[src/rtl/reset_seq_pkg.sv]
// Shared types and helpers for the board reset sequencer: FSM states,
// reset-cause encodings and counter width sizing.
package reset_seq_pkg;

    typedef enum logic [1:0] {
        ST_HOLD      = 2'd0,
        ST_WAIT_LOCK = 2'd1,
        ST_RELEASE   = 2'd2,
        ST_RUN       = 2'd3
    } state_e;

    typedef enum logic [1:0] {
        CAUSE_ARST   = 2'd0,
        CAUSE_LOCK   = 2'd1,
        CAUSE_SW     = 2'd2,
        CAUSE_BUTTON = 2'd3
    } cause_e;

    // Bits needed for a counter that must be able to hold max_val.
    function automatic int cnt_width(input int max_val);
        return $clog2(max_val + 32'sd1);
    endfunction

endpackage

[src/rtl/reset_sequencer_button_debounce.sv]
// Push-button conditioner: 2-flop synchroniser, stability counter and a
// one-cycle press event when the accepted level changes to pressed.
module button_debounce
    import reset_seq_pkg::*;
#(
    parameter int DEBOUNCE_CYCLES = 1024
) (
    input  logic clock,
    input  logic arst_n,
    input  logic button_n,
    output logic pressed,
    output logic press_evt
);

    localparam int CW = cnt_width(DEBOUNCE_CYCLES);

    logic          btn_meta_q;
    logic          btn_sync_q;
    logic [CW-1:0] cnt_q;
    logic [CW-1:0] cnt_d;
    logic          level_n_q;
    logic          level_n_d;
    logic          press_evt_q;
    logic          press_evt_d;

    // Synchroniser plus debounce state registers.
    always_ff @(posedge clock or negedge arst_n) begin
        if (!arst_n) begin
            btn_meta_q  <= 1'b0;
            btn_sync_q  <= 1'b0;
            cnt_q       <= '0;
            level_n_q   <= 1'b1;
            press_evt_q <= 1'b0;
        end else begin
            btn_meta_q  <= button_n;
            btn_sync_q  <= btn_meta_q;
            cnt_q       <= cnt_d;
            level_n_q   <= level_n_d;
            press_evt_q <= press_evt_d;
        end
    end

    // A new level is accepted only after it has differed for the full window.
    always_comb begin
        cnt_d       = cnt_q;
        level_n_d   = level_n_q;
        press_evt_d = 1'b0;
        if (btn_sync_q != level_n_q) begin
            if (cnt_q == CW'(DEBOUNCE_CYCLES - 32'sd1)) begin
                cnt_d       = '0;
                level_n_d   = btn_sync_q;
                press_evt_d = ~btn_sync_q;
            end else begin
                cnt_d = cnt_q + CW'(1'b1);
            end
        end else begin
            cnt_d = '0;
        end
    end

    assign pressed   = ~level_n_q;
    assign press_evt = press_evt_q;

endmodule

[src/rtl/reset_sequencer.sv]
// Board reset generator: qualifies PLL lock, debounced button and software
// requests, then releases NDOM active-low resets in staged order.
module reset_sequencer
    import reset_seq_pkg::*;
#(
    parameter int NDOM            = 3,
    parameter int HOLD_CYCLES     = 16,
    parameter int STAGE_CYCLES    = 8,
    parameter int LOCK_FILTER     = 4,
    parameter int DEBOUNCE_CYCLES = 1024
) (
    input  logic            clock,
    input  logic            arst_n,
    input  logic            pll_lock,
    input  logic            button_n,
    input  logic            sw_reset_req,
    output logic [NDOM-1:0] rst_n_out,
    output logic            done,
    output logic [1:0]      reset_cause
);

    localparam int HW = cnt_width(HOLD_CYCLES);
    localparam int SW = cnt_width(STAGE_CYCLES);
    localparam int LW = cnt_width(LOCK_FILTER);
    localparam logic [NDOM-1:0] FIRST_MASK = NDOM'(1'b1);

    state_e          state_q, state_d;
    cause_e          cause_q, cause_d, req_cause_s;
    logic [HW-1:0]   hold_q, hold_d;
    logic [SW-1:0]   stage_q, stage_d;
    logic [LW-1:0]   lock_cnt_q, lock_cnt_d;
    logic [NDOM-1:0] rst_q, rst_d, shift_mask_s;
    logic            done_q, done_d;
    logic            lock_meta_q, lock_s_q;
    logic            lock_ok_s, abort_s;
    logic            btn_pressed_s, press_evt_s;

    button_debounce #(.DEBOUNCE_CYCLES(DEBOUNCE_CYCLES)) u_debounce (
        .clock     (clock),
        .arst_n    (arst_n),
        .button_n  (button_n),
        .pressed   (btn_pressed_s),
        .press_evt (press_evt_s)
    );

    // Lock synchroniser, lock filter and sequencer state registers.
    always_ff @(posedge clock or negedge arst_n) begin
        if (!arst_n) begin
            lock_meta_q <= 1'b0;
            lock_s_q    <= 1'b0;
            lock_cnt_q  <= '0;
            state_q     <= ST_HOLD;
            cause_q     <= CAUSE_ARST;
            hold_q      <= '0;
            stage_q     <= '0;
            rst_q       <= '0;
            done_q      <= 1'b0;
        end else begin
            lock_meta_q <= pll_lock;
            lock_s_q    <= lock_meta_q;
            lock_cnt_q  <= lock_cnt_d;
            state_q     <= state_d;
            cause_q     <= cause_d;
            hold_q      <= hold_d;
            stage_q     <= stage_d;
            rst_q       <= rst_d;
            done_q      <= done_d;
        end
    end

    // Saturating lock filter, active in every state.
    always_comb begin
        lock_cnt_d = lock_cnt_q;
        if (!lock_s_q) begin
            lock_cnt_d = '0;
        end else if (lock_cnt_q != LW'(LOCK_FILTER)) begin
            lock_cnt_d = lock_cnt_q + LW'(1'b1);
        end else begin
            lock_cnt_d = lock_cnt_q;
        end
    end

    assign lock_ok_s    = (lock_cnt_q == LW'(LOCK_FILTER));
    assign shift_mask_s = (rst_q << 1) | FIRST_MASK;

    // Abort qualification and cause priority: button > software > lock loss.
    always_comb begin
        abort_s     = 1'b0;
        req_cause_s = CAUSE_LOCK;
        if (press_evt_s) begin
            req_cause_s = CAUSE_BUTTON;
        end else if (sw_reset_req) begin
            req_cause_s = CAUSE_SW;
        end else begin
            req_cause_s = CAUSE_LOCK;
        end
        case (state_q)
            ST_WAIT_LOCK:        abort_s = press_evt_s | sw_reset_req;
            ST_RELEASE, ST_RUN:  abort_s = press_evt_s | sw_reset_req | ~lock_s_q;
            default:             abort_s = 1'b0;
        endcase
    end

    // Sequencer next-state and output logic.
    always_comb begin
        state_d = state_q;
        cause_d = cause_q;
        hold_d  = hold_q;
        stage_d = stage_q;
        rst_d   = rst_q;
        done_d  = done_q;
        if (abort_s) begin
            state_d = ST_HOLD;
            cause_d = req_cause_s;
            hold_d  = '0;
            stage_d = '0;
            rst_d   = '0;
            done_d  = 1'b0;
        end else begin
            case (state_q)
                ST_HOLD: begin
                    rst_d  = '0;
                    done_d = 1'b0;
                    if (press_evt_s || sw_reset_req) begin
                        cause_d = req_cause_s;
                    end else begin
                        cause_d = cause_q;
                    end
                    if (btn_pressed_s || sw_reset_req) begin
                        hold_d = '0;
                    end else if (hold_q == HW'(HOLD_CYCLES - 32'sd1)) begin
                        hold_d  = '0;
                        state_d = ST_WAIT_LOCK;
                    end else begin
                        hold_d = hold_q + HW'(1'b1);
                    end
                end
                ST_WAIT_LOCK: begin
                    if (lock_ok_s) begin
                        rst_d   = FIRST_MASK;
                        stage_d = '0;
                        if (FIRST_MASK[NDOM-1]) begin
                            state_d = ST_RUN;
                            done_d  = 1'b1;
                        end else begin
                            state_d = ST_RELEASE;
                        end
                    end else begin
                        state_d = ST_WAIT_LOCK;
                    end
                end
                ST_RELEASE: begin
                    if (stage_q == SW'(STAGE_CYCLES - 32'sd1)) begin
                        stage_d = '0;
                        rst_d   = shift_mask_s;
                        if (shift_mask_s[NDOM-1]) begin
                            state_d = ST_RUN;
                            done_d  = 1'b1;
                        end else begin
                            state_d = ST_RELEASE;
                        end
                    end else begin
                        stage_d = stage_q + SW'(1'b1);
                    end
                end
                ST_RUN: begin
                    state_d = ST_RUN;
                end
                default: begin
                    state_d = ST_HOLD;
                    rst_d   = '0;
                    done_d  = 1'b0;
                end
            endcase
        end
    end

    assign rst_n_out   = rst_q;
    assign done        = done_q;
    assign reset_cause = cause_q;

endmodule
[config.mk]
export PLATFORM = ihp-sg13g2
export DESIGN_NAME = reset_sequencer
export DESIGN_NICKNAME = d
export VERILOG_FILES = /design/src/rtl/reset_seq_pkg.sv /design/src/rtl/reset_sequencer_button_debounce.sv /design/src/rtl/reset_sequencer.sv
export SDC_FILE = /design/constraint.sdc
export NUM_CORES = 1
export LEC_CHECK = 0
export BUFFER_PORTS_ARGS = -buffer_cell sg13g2_buf_2
export CAP_MARGIN = 20
export CELL_PAD_IN_SITES_DETAIL_PLACEMENT = 2
export CELL_PAD_IN_SITES_GLOBAL_PLACEMENT = 2
export CORE_MARGIN = 20
export CORE_UTILIZATION = 25
export CTS_BUF_LIST = sg13g2_buf_4 sg13g2_buf_8
export CTS_CLUSTER_SIZE = 5
export DETAILED_ROUTE_END_ITERATION = 7
export PLACE_DENSITY_LB_ADDON = 0.1
export SLEW_MARGIN = 0
export SYNTH_ARGS = -nofsm -noshare
export SYNTH_HDL_FRONTEND = slang
export SYNTH_SLANG_ARGS = --single-unit
[constraint.sdc]
create_clock -name clock -period 1.4 [get_ports clock]
set_input_delay 0.42 -clock clock [delete_from_list [all_inputs] [get_ports clock]]
set_output_delay 0.42 -clock clock [all_outputs]
set_load 0.05 [all_outputs]
# Yosys cells after proc, flatten, opt, wreduce, memory -nomap -nowiden
# Index checks and enable logic that the tools add are counted.
# totals
regBits,37
in_bits,5
output_inout_bits,6
# classes
addsub,4
n_eq_ne,15
muxes,35
bitwise,5
reduce_logical,15
# ops
cell,count
11-bit two-way mux,2
2-bit two-way mux,10
5-bit two-way mux,4
3-bit inequality test (second input constant),6
3-bit two-way mux,5
4-bit two-way mux,3
11-bit by 1-bit adder with 11-bit output (second input constant),1
11-bit by 10-bit equality test with 1-bit output (second input constant),1
3-bit case mux with 3 select lines,1
3-bit AND reduction,3
2-bit case mux with 4 select lines,1
4-bit case mux with 2 select lines,1
1-bit two-way mux,6
2-bit AND reduction,3
3-bit nonzero test,2
5-bit by 1-bit adder with 5-bit output (second input constant),1
5-bit by 4-bit equality test with 1-bit output (second input constant),1
4-bit by 1-bit adder with 4-bit output (second input constant),1
2-bit equality test (second input constant),2
4-bit by 3-bit equality test with 1-bit output (second input constant),1
1-bit case mux with 2 select lines,2
2-bit nonzero test,2
4-bit nonzero test,1
3-bit by 1-bit adder with 3-bit output (second input constant),1
other kinds (9),13

# Longest topological paths before layout
# Gate-level depths: netlist (run 1).
# logic_depth
ltp_word,5
ltp_mapped,5
mapped_depth_nobuf,4

# Cells and area by module
# Synthesis (run 1) repeated with hierarchy kept, for this count alone.
# hier_totals
cells_unflattened,165
area_unflattened_um2,3129.7
# by_module_without_submodules
mod,instances,cells_per_inst,area_each_um2,seq_area_each_um2
reset_sequencer,1,104,1912.2,1077.8
button_debounce,1,61,1217.5,734.8

# Worst setup path after synthesis (run 1)
# No wires, ideal clock.
# synth_path
kind,input port to flip-flop
startpoint,input sw_reset_req
endpoint,register stage_q[0]
setup_ns,0.129
t_arrival_ns,1.022
required_ns,1.271
path_slack_ns,0.249
stages,5
n_path_buf,1
path_cell_list,or2_1 -> buf_4 -> a221oi_1 -> a21oi_2 -> o21ai_1
# synth_via
elab_chain_len,5
# synth_lines
item,line,source
"start, declared",reset_sequencer.sv:16,"input logic sw_reset_req,"
1-bit bitwise OR (*),"reset_sequencer.sv:98, reset_sequencer.sv:99",
1-bit bitwise OR,reset_sequencer.sv:99,"ST_RELEASE, ST_RUN: abort_s = press_evt_s | sw_reset_req | ~lock_s_q;"
1-bit case mux with 2 select lines (*),reset_sequencer.sv:97,case (state_q)
3-bit inequality test (no line) / 3-bit nonzero test (equally long branches),n/a,
2-bit AND reduction (no line),n/a,
"end signal, assigned",reset_sequencer.sv:65,stage_q <= stage_d;
"end, declared",reset_sequencer.sv:30,"logic [SW-1:0] stage_q, stage_d;"
# Every way passes the cells marked *; elsewhere a longest branch is shown, timed or not.
# A chain may end at the register's enable or synchronous reset.

# Worst setup path in the final report (run 1)
# layout_path
startpoint,register lock_s_q
endpoint,register stage_q[0]
# layout_via
elab_chain_len,5
# layout_lines
item,line,source
"start, declared",reset_sequencer.sv:34,"logic lock_meta_q, lock_s_q;"
"start signal, assigned",reset_sequencer.sv:60,lock_s_q <= lock_meta_q;
1-bit inverter (*),reset_sequencer.sv:99,
1-bit bitwise OR (*),reset_sequencer.sv:99,
1-bit case mux with 2 select lines (*),reset_sequencer.sv:97,
3-bit inequality test (no line) / 3-bit nonzero test (equally long branches),n/a,
2-bit AND reduction (no line),n/a,
# Marks and branches as above.

==> flow_summary.ini, run 1 <==
[floorplanning]
num_tap_cells = 0
core_mm2 = 0.0117
rows = 28
ios = 11
dieWidth_um = 151
die-height_um = 151
initial_core_util = 0.263
die_area_mm2 = 0.0228

[route]
via_per_inst = 6.37
remaining_drc_errors = 0
wl_metal3_um = 2390
ant_nets = 0
route.metal4.wl_um = 28
routed_wl_um = 5630
avgRoutedWirePerCell_um = 28.3
wl_metal2_um = 3210
drt_iter0_drc = 54
firstDrtPassIters = 2
vias = 1267

[grt]
grt_start_max_net_pins = 9
grt_overflow = 0
first_global_vias = 1366
grt_pass1_wl_um = 8930
grt_antenna_before_repair = 0
grt_usage = 0.0371

[finish]
drive_above_1_share = 0.111
final_nets = 203
diodes = 0
area_growth_pct = 9.39

[clock_network]
cts_resized = 0
htree_num_levels = 3
path_clk_slew_ns = 0.04
clock_latency_ns = 0.23
clock_path_buffers = 2
postCtsHoldBufs = 0
cts_buffers = 9
cts_root_buf = buf_4
cts_tree = done
post_cts.repair.setup_buffers = 0
cts_sinks = 37

[pwr]
power_density_mw_per_mm2 = 607
combPwrFrac = 0.033
internal-power_mw = 1.72
power_frac_seq = 0.726
ir_drop_uv = 3600
netSwitchingFraction = 0.154
p_sw_uw = 313
clkPwrFrac = 0.240
p_leak_nw = 523

[worst_setup_path]
required_ns = 1.49
r2r_setup_slack_ns = 0.34
worst_path_max_delay_cell = dfrbpq_1
crit_arrival_ns = 1.16
crit_type = reg2reg
reg2regPathDepth = 5
worstSetupEndpointType = flop
r2r_end = stage_q[0]
critPathTopFamily = compound AO/OA/AOI/OAI gates
r2r_start = lock_s_q
max_stage_delay_ns = 0.26
path_depth = 5
startpoint = lock_s_q
start_kind = flop
cp_num_buf_inv = 2
crit_path_end = stage_q[0]
path_cells = inv_1 -> a221oi_1 -> buf_1 -> a21oi_2 -> o21ai_1
critPathMaxFanout = 6

[sta]
worstMarginPinSlew_ns = 0.248
finalSetupTns_ns = 0
period_share = 0.761
skew_ns = 0.00379
slew_viol_final = 0
drv_fanout = 0
max-slew-margin-rel = 0.901
finalSetupViolations = 0
worst_slack_ns = 0.335
rsz0062_at_grt = no
hold_viol_final = 0
fmax_mhz = 939
period_minus_slack_ns = 1.06

[synth]
ys_warn_count = 1
synth-seq-cells = 37
synth_area_leaders = dfrbpq_1, nor2_1, o21ai_1
yosysSeqAreaShare = 0.590
synth_cells = 169
synth_top_cell_by_area = dfrbpq_1
synth.distinct_cells = 29
yosysTopAreaCellShare = 0.590
netlist_area_mm2 = 0.00307
syn_area_per_cell_um2 = 18.2
syn-num-nets = 174

[placed_design]
place.gp.congestion = 0.469
dp.final_hpwl_um = 4270
port_buffers = 10
pre_cts_ws_ns = 0.131

[worst_hold_path]
hp-class = reg2reg

[flow_run]
cap_violations = 0

[outcome]
status = completed
-- state kept, by name, indices dropped and copies added (netlist names), 2 cells and up --
register and flops:
hold_q 5, lock_cnt_q 3, reset_cause 2, rst_n_out 3, stage_q 4, state_q 2, u_debounce.cnt_q 11
-- cells in the final DEF (no fill, tap or decap), types with 4 or more instances in the layout --
cell type	count
dfrbpq_1	37
nor2_1	21
o21ai_1	16
inv_1	14
nand2_1	12
buf_1	12
a21oi_1	11
buf_2	10
buf_4	9
xor2_1	7
nand3_1	7
nor3_1	6
xnor2_1	5
a21o_1	4
-- through the flow --
| stage | instances | hold slack, ns | power [mW] | util | area (um2) |
|---|---|---|---|---|---|
| CTS | 199 | 0.197 | 2.07 | 0.288 | 3360 |
| global placement | 187 | 0.185 | 1.56 | 0.275 | 3210 |
| floorplan | 169 | 0.184 | 1.53 | - | 3070 |
| detailed placement | 187 | 0.185 | 1.57 | 0.275 | 3210 |
| global route | 199 | 0.199 | 2.12 | 0.288 | 3360 |
| finish | 199 | 0.195 | 2.04 | 0.288 | 3360 |
-- logic make-up (layout without fill, tap and decap cells) --
group                  after synthesis  count (layout)  synth area share
AO/OA/AOI/OAI                       34              34             0.109
buffers and inverters               15              45            0.0313
multiplexers                         2               2            0.0118
AND/OR/NAND/NOR                     69              69             0.201
XOR/XNOR                            12              12            0.0567
flip-flops                          37              37             0.590
-- power by group through the flow --
stage | sequential, mW | combinational (mW) | clock, mW
after floorplan | 1.49 | 0.0370 | 0
final | 1.48 | 0.0680 | 0.490
after global routing | 1.48 | 0.0780 | 0.555
after global placement | 1.49 | 0.0670 | 0
after detailed placement | 1.50 | 0.0705 | 0
after CTS | 1.48 | 0.0706 | 0.517
-- worst reg2reg max path: stages, from the launching register on --
cell and delay [ns]:
dfrbpq_1 0.26, inv_1 0.14, a221oi_1 0.16, buf_1 0.18, a21oi_2 0.10, o21ai_1 0.10
-- Yosys cell counts, drive strengths merged --
library cell	n
nand4	3
nand3	7
dfrbpq	37
o21ai	16
or2	1
mux2	2
xor2	7
xnor2	5
nand2b	3
nand2	12
nor4	3
nand3b	1
and4	2
or3	1
a22oi	1
buf	4
a21oi	12
a21o	4
or4	1
nor2	21
inv	11
nor3	7
and3	2
nor2b	3
a221oi	1
and2	2
-- how the worst min path moves through the flow --
stage | depth (start not counted) | endpoint | startpoint
final | 0 | u_debounce.btn_sync_q | u_debounce.btn_meta_q
after floorplan | 0 | lock_s_q | lock_meta_q
after global placement | 0 | lock_s_q | lock_meta_q
after global routing | 0 | u_debounce.btn_sync_q | u_debounce.btn_meta_q
after CTS | 0 | u_debounce.btn_sync_q | u_debounce.btn_meta_q
after detailed placement | 0 | u_debounce.btn_sync_q | u_debounce.btn_meta_q
-- per-layer routing --
metal / up-vias / global-route usage / share of wire
Metal1: 672 / - / -
Metal2: 590 / 0.0974 / 0.57
Metal3: 5 / 0.0557 / 0.42
Metal4: 0 / 0 / 0.0050
Metal5: - / 0 / 0
-- layout make-up --
class	count	area [um2]
clock buffers	9	131
clock inverters	3	16.3
fillers	834	8320
inverters	11	59.9
multi-input cells	117	1160
flip-flops and latches	37	1810
repair buffers	22	178
(Power assumes the default switching activity.)
==> inputs of run 2 (changes only) <==
Clock period 1.4 ns to 0.85 ns, I/O delays scaled along.
==> flow_summary.ini, run 2 (synthesis results as in run 1) <==
[clock_network]
htree_num_levels = 3
cts_buffers = 9
postCtsHoldBufs = 0
cts_root_buf = buf_4
clock_latency_ns = 0.23
path_clk_slew_ns = 0.04
clock_path_buffers = 2
cts_sinks = 37
cts_tree = done

[worst_setup_path]
start_kind = flop
required_ns = 0.96
reg2regPathDepth = 5
worst_path_max_delay_cell = dfrbpq_2
crit_arrival_ns = 1.06
critPathMaxFanout = 2
crit_type = reg2reg
critPathTopFamily = simple AND/OR/NAND/NOR gates
r2r_start = u_debounce.cnt_q[2]
max_stage_delay_ns = 0.20
r2r_end = u_debounce.level_n_q
r2r_setup_slack_ns = -0.09
path_cells = nand4_1 -> buf_2 -> nor3_2 -> nand3b_1 -> mux2_1
worstSetupEndpointType = flop
cp_num_buf_inv = 1

[route]
ant_nets = 0
firstDrtPassIters = 4
vias = 1500
wl_metal2_um = 4310
via_per_inst = 5.70
drt_iter0_drc = 69
avgRoutedWirePerCell_um = 25.9
wl_metal3_um = 2430
remaining_drc_errors = 0
routed_wl_um = 6820
route.metal4.wl_um = 76

[flow_run]
cap_violations = 0

[worst_hold_path]
worstHoldStart = pll_lock
holdPathEnd = lock_meta_q
whs_path_depth = 1
hp-class = in2reg

[sta]
drv_fanout = 0
hold_viol_final = 0
worst_slack_ns = -0.0943
finalSetupViolations = 19
rsz0062_at_grt = yes
fmax_mhz = 1060
skew_ns = 0.0114
worstMarginPinSlew_ns = 0.229
slew_viol_final = 0
period_minus_slack_ns = 0.944
finalSetupTns_ns = -1.06
period_share = 1.11
max-slew-margin-rel = 0.909

[outcome]
status = finished, violations left
failed_checks = setup timing

[placed_design]
place.gp.congestion = 0.461
place_inst = 229
dp.final_hpwl_um = 4870
port_buffers = 10

[floorplanning]
dieWidth_um = 151
initial_core_util = 0.263
ios = 11
rows = 28
num_tap_cells = 0
die-height_um = 151
core_mm2 = 0.0117
die_area_mm2 = 0.0228

[finish]
largest_register_ffs = 11
final_util = 0.363
diodes = 0
finalNonFillerCells = 263
area_growth_pct = 38.2
final_nets = 263
reg.largest.list = u_debounce.cnt_q x11, hold_q x5, stage_q x4
final_cell_mix = buf_1, dfrbpq_1, inv_1, buf_2, o21ai_1
largest_register = u_debounce.cnt_q
fillers = 822
drive_above_1_share = 0.312
final_common_cell = buf_1

[grt]
grt_start_max_net_pins = 9
first_global_vias = 1617
grt_overflow = 0
grt_antenna_before_repair = 0
grt_pass1_wl_um = 10600
grt_usage = 0.0432

[pwr]
p_leak_nw = 479
power_density_mw_per_mm2 = 824
ir_drop_uv = 8200
finalPower_mw = 3.50
## run 2: per-stage QoR
stage / worst slack [ns] / hold slack [ns] / instance area, um2
after floorplan: -0.124 / 0.184 / 3080
after global placement: -0.175 / 0.187 / 3640
after detailed placement: -0.219 / 0.190 / 3640
after CTS: -0.0957 / 0.103 / 4020
after global routing: -0.162 / 0.0821 / 4240
final: -0.0943 / 0.116 / 4240
## run 2: worst reg2reg max path, stage by stage (launching register included)
cell and delay, ns:
dfrbpq_2 0.20, nand4_1 0.12, buf_2 0.11, nor3_2 0.11
nand3b_1 0.14, mux2_1 0.16
## run 2: layout make-up
type | instances | area [um2] | area share
clock buffers | 9 | 131 | 0.0308
clock inverters | 7 | 38.1 | 0.00898
inverters | 11 | 59.9 | 0.0141
multi-input cells | 117 | 1250 | 0.295
flip-flops and latches | 37 | 1840 | 0.433
repair buffers | 82 | 924 | 0.218
## run 2: worst max path at each step
stage,cells after the start,slack (ns),to,startpoint
after floorplan,5,-0.12,stage_q[0],sw_reset_req
after global placement,6,-0.17,stage_q[2],sw_reset_req
after detailed placement,6,-0.22,stage_q[0],sw_reset_req
after CTS,5,-0.1,u_debounce.cnt_q[7],u_debounce.cnt_q[1]
after global routing,5,-0.16,u_debounce.level_n_q,u_debounce.cnt_q[2]
final,5,-0.09,u_debounce.level_n_q,u_debounce.cnt_q[2]
## run 2: layer usage
layer   part of all wire  vias to the layer above  global-route usage
Metal5                 0                        -                   0
Metal4             0.011                        0                   0
Metal3              0.36                       10              0.0580
Metal2              0.63                      699               0.123
Metal1                 -                      791                   -
## run 2: report_power, final
part | internal (mW) | switching (mW) | total (mW)
logic | 0.105 | 0.105 | 0.210
registers | 2.41 | 0.0283 | 2.44
clock network | 0.413 | 0.437 | 0.850
total | 2.92 | 0.570 | 3.50
## run 2: timing repair
| action | CTS | global route |
|---|---|---|
| pin swaps | 13 | 17 |
| endpoints found under the setup margin | 26 | 32 |
| resized for setup | 30 | 32 |
| setup buffers | 10 | 10 |
==> inputs of run 3 (changes only) <==
Settings changed: PLACE_DENSITY set to 0.57, PLACE_DENSITY_LB_ADDON 0.1 to not set.
==> flow_summary.ini, run 3 (synthesis results as in run 1) <==
[clock_network]
cts_root_buf = buf_4
clock_path_buffers = 2
path_clk_slew_ns = 0.05
htree_num_levels = 3
clock_latency_ns = 0.24
cts_sinks = 37
cts_buffers = 9
cts_tree = done

[worst_setup_path]
worst_path_max_delay_cell = nand4_1
worstSetupEndpointType = flop
start_kind = flop
path_cells = nand4_1 -> nor3_2 -> nand3b_1 -> mux2_1
crit_arrival_ns = 1.09
crit_type = reg2reg
critPathTopFamily = simple AND/OR/NAND/NOR gates
critPathMaxFanout = 2
max_stage_delay_ns = 0.20
required_ns = 0.98
cp_num_buf_inv = 0

[pwr]
netSwitchingFraction = 0.165
power_density_mw_per_mm2 = 843
power_frac_seq = 0.697
internal-power_mw = 2.92
p_sw_uw = 576
p_leak_nw = 490
clkPwrFrac = 0.247
ir_drop_uv = 5070
combPwrFrac = 0.056

[route]
drt_iter0_drc = 92
wl_metal2_um = 3990
wl_metal3_um = 2330
routed_wl_um = 6430
ant_nets = 0
remaining_drc_errors = 0
firstDrtPassIters = 4
route.metal4.wl_um = 107
via_per_inst = 5.57
vias = 1437
avgRoutedWirePerCell_um = 24.9

[worst_hold_path]
hp-class = in2reg

[outcome]
failed_checks = setup timing
status = finished, violations left

[finish]
reg.largest.list = u_debounce.cnt_q x11, hold_q x5, stage_q x4
final_common_cell = buf_1
finalNonFillerCells = 258
fillers = 799
area_growth_pct = 35.0
largest_register_ffs = 11
drive_above_1_share = 0.295
final_nets = 258
final_cell_mix = buf_1, dfrbpq_1, inv_1, nor2_1
largest_register = u_debounce.cnt_q
diodes = 0

[floorplanning]
dieWidth_um = 151
rows = 28
core_mm2 = 0.0117
num_tap_cells = 0
ios = 11
die-height_um = 151
die_area_mm2 = 0.0228
initial_core_util = 0.263

[grt]
grt_start_max_net_pins = 9
grt_antenna_before_repair = 0
grt_use_metal2 = 0.117
grt_overflow = 0
grtUsagemetal3 = 0.0546
top_usage_layer = Metal2
grt_pass1_wl_um = 10100
use_metal4 = 0.000822
grt_usage = 0.0413
first_global_vias = 1577

[sta]
slew_viol_final = 0
rsz0062_at_grt = yes
drv_fanout = 0
worst_slack_ns = -0.113
worstMarginPinSlew_ns = 0.189
max-slew-margin-rel = 0.925
skew_ns = 0.00868
hold_viol_final = 0
period_share = 1.13
period_minus_slack_ns = 0.963
fmax_mhz = 1040
finalSetupViolations = 18

[placed_design]
place_inst = 229
port_buffers = 10
dp.final_hpwl_um = 4710
place.gp.congestion = 0.470
pre_cts_ws_ns = -0.222

[flow_run]
cap_violations = 0
==> run 3: changes by cell type in the layout (fill, tap and decap cells not counted), moves of 2 or more <==
cell,before,now
nor2_1,14,18
nor2_2,7,3
buf_2,17,15
dfrbpq_1,23,21
dfrbpq_2,14,16
==> run 3: area by class of cell <==
cell class	instances	area (um2)	area share
flip-flops and latches	37	1840	0.444
multi-input cells	117	1250	0.301
clock inverters	7	38.1	0.00919
inverters	11	59.9	0.0144
clock buffers	9	131	0.0315
repair buffers	77	829	0.200
==> run 3: what timing repair did <==
| action | 4_1_cts | 5_1_grt |
|---|---|---|
| gates resized for setup | 25 | 27 |
| pin swaps | 16 | 10 |
| hold buffers | 0 | 0 |
| gates cloned | 0 | 0 |
| setup buffers | 11 | 6 |
| hold endpoints to repair | 0 | 0 |
| endpoints found under the setup margin | 30 | 35 |
==> run 3: worst paths after layout <==
check / from / endpoint / slack (ns) / cells past startpoint
setup / recovery: u_debounce.cnt_q[7] / u_debounce.level_n_q / -0.11 / 4
hold / removal: button_n / u_debounce.btn_meta_q / 0.1 / 1
setup reg to reg: u_debounce.cnt_q[7] / u_debounce.level_n_q / -0.11 / 4
hold reg to reg: u_debounce.btn_meta_q / u_debounce.btn_sync_q / 0.20 / 0
max in group asynchronous: arst_n / stage_q[0] / 0.43 / 3
min in group asynchronous: arst_n / u_debounce.btn_meta_q / 0.21 / 1
==> run 3: power by group through the flow <==
stage	clock network, mW	registers (mW)	logic [mW]
after floorplan	0	2.46	0.0608
after global placement	0	2.45	0.164
after detailed placement	0	2.46	0.175
after CTS	0.872	2.43	0.188
after global routing	0.968	2.44	0.218
final	0.861	2.43	0.197
==> run 3: layer usage <==
| metal | vias up | share of wire |
|---|---|---|
| Metal4 | 0 | 0.017 |
| Metal5 | - | 0 |
| Metal2 | 630 | 0.62 |
| Metal3 | 22 | 0.36 |
| Metal1 | 785 | - |
==> run 3: through the flow <==
| stage | utilization | power, mW | TNS, ns | hold WS [ns] | cell area [um2] |
|---|---|---|---|---|---|
| finish | 0.355 | 3.49 | -0.728 | 0.0994 | 4150 |
| detailed placement | 0.312 | 2.63 | -2.95 | 0.186 | 3650 |
| global placement | 0.312 | 2.62 | -2.33 | 0.186 | 3650 |
| floorplan | - | 2.52 | -0.747 | 0.184 | 3080 |
| CTS | 0.344 | 3.49 | -0.899 | 0.0892 | 4020 |
| global route | 0.355 | 3.62 | -1.99 | 0.0679 | 4150 |
